$ cat src/rtl/add_round_key_pipe.sv
`timescale 1ns/1ps
// add_round_key_pipe: AES AddRoundKey stage with an internal round-key bank and an
// elastic valid/ready pipeline of STAGES register stages.
// Optional feature macro: ARK_PARITY_EN adds per-byte even parity that travels with the data;
// when undefined, out_parity is tied to 0 and no parity logic is built.
module add_round_key_pipe #(
    parameter int unsigned DATA_W   = 128,
    parameter int unsigned NUM_KEYS = 11,
    parameter int unsigned STAGES   = 2,
    localparam int unsigned KEY_AW  = $clog2(NUM_KEYS)
) (
    input  logic                clk,
    input  logic                rst,
    input  logic                key_wr_en,
    input  logic [KEY_AW-1:0]   key_wr_idx,
    input  logic [DATA_W-1:0]   key_wr_data,
    input  logic                in_valid,
    output logic                in_ready,
    input  logic [DATA_W-1:0]   in_data,
    input  logic [KEY_AW-1:0]   in_round,
    output logic                out_valid,
    input  logic                out_ready,
    output logic [DATA_W-1:0]   out_data,
    output logic [KEY_AW-1:0]   out_round,
    output logic [DATA_W/8-1:0] out_parity,
    output logic                err_round,
    output logic [15:0]         beat_cnt
);

    localparam int unsigned PAR_W = DATA_W / 8;
    // Index bound widened by one bit so idx >= NUM_KEYS compares cleanly for any NUM_KEYS.
    localparam logic [KEY_AW:0] NUM_KEYS_L = (KEY_AW + 1)'(NUM_KEYS);

    logic [DATA_W-1:0] bank_q [NUM_KEYS];

    logic              advance;
    logic              accept;
    logic              wr_ok;
    logic              round_ok;
    logic [DATA_W-1:0] key_sel;
    logic [DATA_W-1:0] xor_res;

    logic [STAGES-1:0] valid_q;
    logic [DATA_W-1:0] data_q  [STAGES];
    logic [KEY_AW-1:0] round_q [STAGES];

    logic              err_q;
    logic [15:0]       cnt_q;

    // One global stall: every stage moves only when the output slot is free or draining.
    assign advance  = !valid_q[STAGES-1] || out_ready;
    assign in_ready = advance;
    assign accept   = in_valid && advance;
    assign wr_ok    = key_wr_en && ({1'b0, key_wr_idx} < NUM_KEYS_L);
    assign round_ok = {1'b0, in_round} < NUM_KEYS_L;

    // Key select; an out-of-range round uses an all-zero key so data passes through.
    always_comb begin
        key_sel = '0;
        if (round_ok) begin
            key_sel = bank_q[in_round];
        end
    end

    assign xor_res = in_data ^ key_sel;

    // Round-key bank; the read above sees the old entry during a same-cycle write.
    always_ff @(posedge clk or posedge rst) begin
        if (rst) begin
            for (int i = 0; i < NUM_KEYS; i++) begin
                bank_q[i] <= '0;
            end
        end else if (wr_ok) begin
            bank_q[key_wr_idx] <= key_wr_data;
        end
    end

    // Pipeline stages: stage 0 captures the XOR result, later stages only shift.
    always_ff @(posedge clk or posedge rst) begin
        if (rst) begin
            valid_q <= '0;
            for (int i = 0; i < STAGES; i++) begin
                data_q[i]  <= '0;
                round_q[i] <= '0;
            end
        end else if (advance) begin
            valid_q[0] <= accept;
            if (accept) begin
                data_q[0]  <= xor_res;
                round_q[0] <= in_round;
            end
            for (int i = 1; i < STAGES; i++) begin
                valid_q[i] <= valid_q[i-1];
                if (valid_q[i-1]) begin
                    data_q[i]  <= data_q[i-1];
                    round_q[i] <= round_q[i-1];
                end
            end
        end
    end

    // Sticky bad-round flag and wrapping output handshake counter.
    always_ff @(posedge clk or posedge rst) begin
        if (rst) begin
            err_q <= 1'b0;
            cnt_q <= '0;
        end else begin
            if (accept && !round_ok) begin
                err_q <= 1'b1;
            end
            if (valid_q[STAGES-1] && out_ready) begin
                cnt_q <= cnt_q + 16'd1;
            end
        end
    end

`ifdef ARK_PARITY_EN
    logic [PAR_W-1:0] par_in;
    logic [PAR_W-1:0] par_q [STAGES];

    // Per-byte even parity of the stage-0 result.
    always_comb begin
        par_in = '0;
        for (int i = 0; i < PAR_W; i++) begin
            par_in[i] = ^xor_res[8*i +: 8];
        end
    end

    // Parity shifts in lockstep with the data so it shares latency and stall behaviour.
    always_ff @(posedge clk or posedge rst) begin
        if (rst) begin
            for (int i = 0; i < STAGES; i++) begin
                par_q[i] <= '0;
            end
        end else if (advance) begin
            if (accept) begin
                par_q[0] <= par_in;
            end
            for (int i = 1; i < STAGES; i++) begin
                if (valid_q[i-1]) begin
                    par_q[i] <= par_q[i-1];
                end
            end
        end
    end

    assign out_parity = par_q[STAGES-1];
`else
    assign out_parity = '0;
`endif

    assign out_valid = valid_q[STAGES-1];
    assign out_data  = data_q[STAGES-1];
    assign out_round = round_q[STAGES-1];
    assign err_round = err_q;
    assign beat_cnt  = cnt_q;

endmodule

$ cat config.mk
export PLATFORM = asap7
export DESIGN_NAME = add_round_key_pipe
export DESIGN_NICKNAME = d
export VERILOG_FILES = /design/src/rtl/add_round_key_pipe.sv
export SDC_FILE = /design/constraint.sdc
export NUM_CORES = 2
export LEC_CHECK = 0
export BUFFER_PORTS_ARGS = -buffer_cell BUFx2_ASAP7_75t_R
export CAP_MARGIN = 25
export CELL_PAD_IN_SITES_DETAIL_PLACEMENT = 2
export CELL_PAD_IN_SITES_GLOBAL_PLACEMENT = 2
export CORE_UTILIZATION = 47
export CORNER = WC
export CTS_CLUSTER_SIZE = 24
export DETAILED_ROUTE_END_ITERATION = 10
export PLACE_DENSITY = 0.95
export SETUP_SLACK_MARGIN = 30.0
export SYNTH_ARGS = -nofsm -noshare
export SYNTH_HDL_FRONTEND = slang
export SYNTH_SLANG_ARGS = --single-unit
$ cat constraint.sdc
# times in ps, capacitances in fF
create_clock -name clk -period 13290 [get_ports clk]
set_input_delay 1329 -clock clk [delete_from_list [all_inputs] [get_ports clk]]
set_output_delay 1329 -clock clk [all_outputs]
set_load 5 [all_outputs]
==> impl_results.md <==
* Run status: finished, violations left
* Failing checks: max-slew violations
* Final max-slew violation count at 14
* Grt ovf at 0
* Pwr/cell area at between 200 and 300 nW/µm²
* Hold Vio Cnt, Final at 0
* Post-synth cell types at 26
* Setup Total Neg Slack at 0 ps
* Yosys top cell area share at 0.522
* Setup CP Type: in -> out
* DR pass1 iterations at 5
* # DRC at 0
* Seq/Total Area, Yosys at 0.522
* Chip height at ~53 µm
* Port bufs at approximately 420
* Comb power frac at 0.273
* Crit path top cell by count: BUFx2
* Flop pwr share at 0.436
* Pint at 0.272 mW
* Starting Density at 0.474
* Psw at 0.109 mW
* Post-synthesis register bit count at 1691
* Worst path required time at 11961 ps
* CTS Sinks at 1691
* Most frequent cells after synthesis: DFFASRHQNx1 (1691), NAND2x1 (1676), OA21x2 (1673)
* Max FO, Critical Path at 4
* Filler cells at 15500
* Width of the die at 53.1 µm
* Crit path launch type: input port
* Static leakage at 12600 nW
* WHS at 85.6 ps
* Crit-path max cell delay at 57 ps
* Share of cells above drive strength 1 at 0.352
* Clk Tree Root Cell: BUFx16f
* Post-Syn Instances at 7943
* Largest net degree at the start of global routing at 101
* Post-DP HPWL at 19.3 mm
* Gpl congestion at about 0.56
* Max-cap violation count at 0
* Clk_skew at roughly 16 ps
* Post-CTS Setup Bufs at 0
* Hold Crit Class: reg -> reg
* Antenna Cells at 0
* Switching share of power at 0.276
* P&R area growth vs syn at 10.4%
* RSZ-0062 raised after global routing: no
* Number of cells upsized or downsized after cts at 0
* CTS buffer count at 99
* NumNets Final at about 9700
* Fmax achieved at 358 MHz
* Top post-synthesis cells by area: DFFASRHQNx1 (52%), OA21x2 (14%), NAND2x1 (12%)
* Hold_buf cts at 0
* Worst Tran Pin Value at 324 ps
* Routed Antenna Nets at 0
* Die area at 2820 µm²
* # rows at between 150 and 200
* Fin util at 0.523
* Most common flop cell mapped by yosys: DFFASRHQNx1
* Core footprint at 2590 µm²
* Endpoints failing setup at 0
* Worst skew pair latency at approximately 140 ps
* WL M4 at approximately 4.2 mm
* Routed via count at around 85000
* 1st-iter DRT viols at 2030
* CTS tree: built
* Vias in the first global route at about 81000
* GRT Util Overall at 0.145
* Slew headroom at -0.0117
* Post-synth top area cell: DFFASRHQNx1
* Final cycle utilization of the critical path at 0.210
* Netlist Area Pre-Place at 1230 µm²
* Clock power frac at 0.292
* Synth async-reset ratio at 1.00
* Avg Cell Area, Syn at between 0.15 and 0.2 µm²
* CP Cell Sequence: BUFx2 > OR2x4 > BUFx2
* Fin crit period at 2795 ps
* Reg clk slew, reported paths at approximately 22 ps
* I/O Pins at 436
* Total wire length at roughly 35 mm
* Vias per std cell at 8.42
* Tot Pwr at 0.394 mW
* Synth warn at 1
* Drt wl/cell at roughly 3.5 µm
* M3 wire len at 18.6 mm
* Max Buffers Root-to-Sink at 3
* Peak supply drop at 0.160 mV
* CP max-delay cell: OR2x4
* Arrival @ worst endpoint at between 1000 and 1500 ps
* Global-route wire length before repair at 51.6 mm
* CP endpoint kind: primary output
* M2 wire length at 11.4 mm
* # H-tree levels at 3
* Most frequent cell after synthesis: DFFASRHQNx1
-- state kept, by name, summed over array words and instances (netlist names) --
| register | cells |
|---|---|
| out_round | 4 |
| round_q | 4 |
| data_q | 128 |
| err_round | 1 |
| beat_cnt | 16 |
| valid_q | 2 |
| out_data | 128 |
| bank_q | 1408 |
-- metrics by stage --
| stage | worst slack (ps) | area, µm² | cells |
|---|---|---|---|
| detailed placement | 10498 | 1300 | 9879 |
| finish | 10495 | 1360 | 10100 |
| floorplan | 3586 | 1300 | 9648 |
| global route | 10492 | 1360 | 10100 |
| global placement | 10498 | 1300 | 9879 |
| CTS | 10496 | 1360 | 10100 |
-- worst paths after layout --
kind / startpoint / slack (ps) / cells after the start / endpoint
max: out_ready / 10495 / 3 / in_ready
min: err_round / 86 / 1 / err_round
max reg2reg: valid_q[1] / 12446 / 6 / out_data[108]
min reg2reg: err_round / 86 / 1 / err_round
max in group asynchronous: rst / 11158 / 7 / bank_q[766]
min in group asynchronous: rst / 1227 / 2 / data_q[197]
-- layer usage --
metal | vias up | share of wire | global-route usage
M1 | 27600 | - | -
M2 | 50100 | 0.33 | 0.329
M3 | 6403 | 0.53 | 0.321
M4 | 630 | 0.12 | 0.0312
M5 | 8 | 0.026 | 0.0254
M6 | 2 | 0.00011 | 0
M7 | - | 0 | 0
-- kinds of logic after synthesis --
group                     synth area share
xor gates and xnor gates            0.0183
AOI/OAI and AO/OA                    0.233
and+or+nand+nor                      0.168
other                            0.0000713
DFF                                  0.522
buffers and inverters               0.0588
-- final cells by class --
| class | count | area (µm²) | area share |
|---|---|---|---|
| flip-flops and latches | 1691 | 641 | 0.473 |
| repair buffers | 560 | 46.2 | 0.0341 |
| well taps | 566 | 16.5 | 0.0122 |
| inverters | 159 | 7.10 | 0.00524 |
| multi-input cells | 5196 | 514 | 0.379 |
| clock inverters | 29 | 3.43 | 0.00253 |
| tie cells | 1707 | 74.7 | 0.0551 |
| clock buffers | 154 | 52.4 | 0.0387 |
-- power by group through the flow --
| stage | registers (mW) | logic (mW) | clock network (mW) |
|---|---|---|---|
| detailed placement | 0.173 | 0.104 | 0 |
| CTS | 0.171 | 0.107 | 0.115 |
| finish | 0.172 | 0.107 | 0.115 |
| global route | 0.173 | 0.112 | 0.119 |
| floorplan | 0.187 | 0.0947 | 0 |
| global placement | 0.171 | 0.102 | 0 |
-- worst max-delay path, delay by kind of cell --
kind / cells / cell delay (ps)
buf+inv: 2 / 78
simple gates: 1 / 57
-- layout by cell type (no fill, tap or decap), types with 2 or more instances in the layout --
| cell type | Yosys | final |
|---|---|---|
| AO221x1 | 128 | 128 |
| INVx3 | 0 | 13 |
| DFFASRHQNx1 | 1691 | 1691 |
| CKINVDCx5p33 | 0 | 4 |
| OR2x2 | 2 | 2 |
| OAI21x1 | 5 | 5 |
| BUFx10 | 0 | 17 |
| NOR2x1 | 3 | 3 |
| OR4x1 | 5 | 5 |
| BUFx16f | 0 | 9 |
| XNOR2x1 | 2 | 2 |
| BUFx2 | 895 | 442 |
| AND2x2 | 646 | 646 |
| INVx5 | 0 | 4 |
| TIEHIx1 | 1 | 1691 |
| BUFx3 | 0 | 37 |
| BUFx6f | 0 | 19 |
| AO22x1 | 128 | 128 |
| NAND2x1 | 1676 | 1676 |
| OA222x2 | 128 | 128 |
| BUFx5 | 0 | 76 |
| OR3x1 | 13 | 13 |
| TIELOx1 | 1 | 16 |
| INVx4 | 0 | 9 |
| OR5x2 | 3 | 3 |
| OA21x2 | 1673 | 1673 |
| BUFx24 | 0 | 96 |
| AO21x1 | 641 | 641 |
| INVx1 | 158 | 155 |
| XNOR2x2 | 138 | 138 |
| BUFx8 | 0 | 18 |
Note: power is estimated with default switching activity, not from simulation.
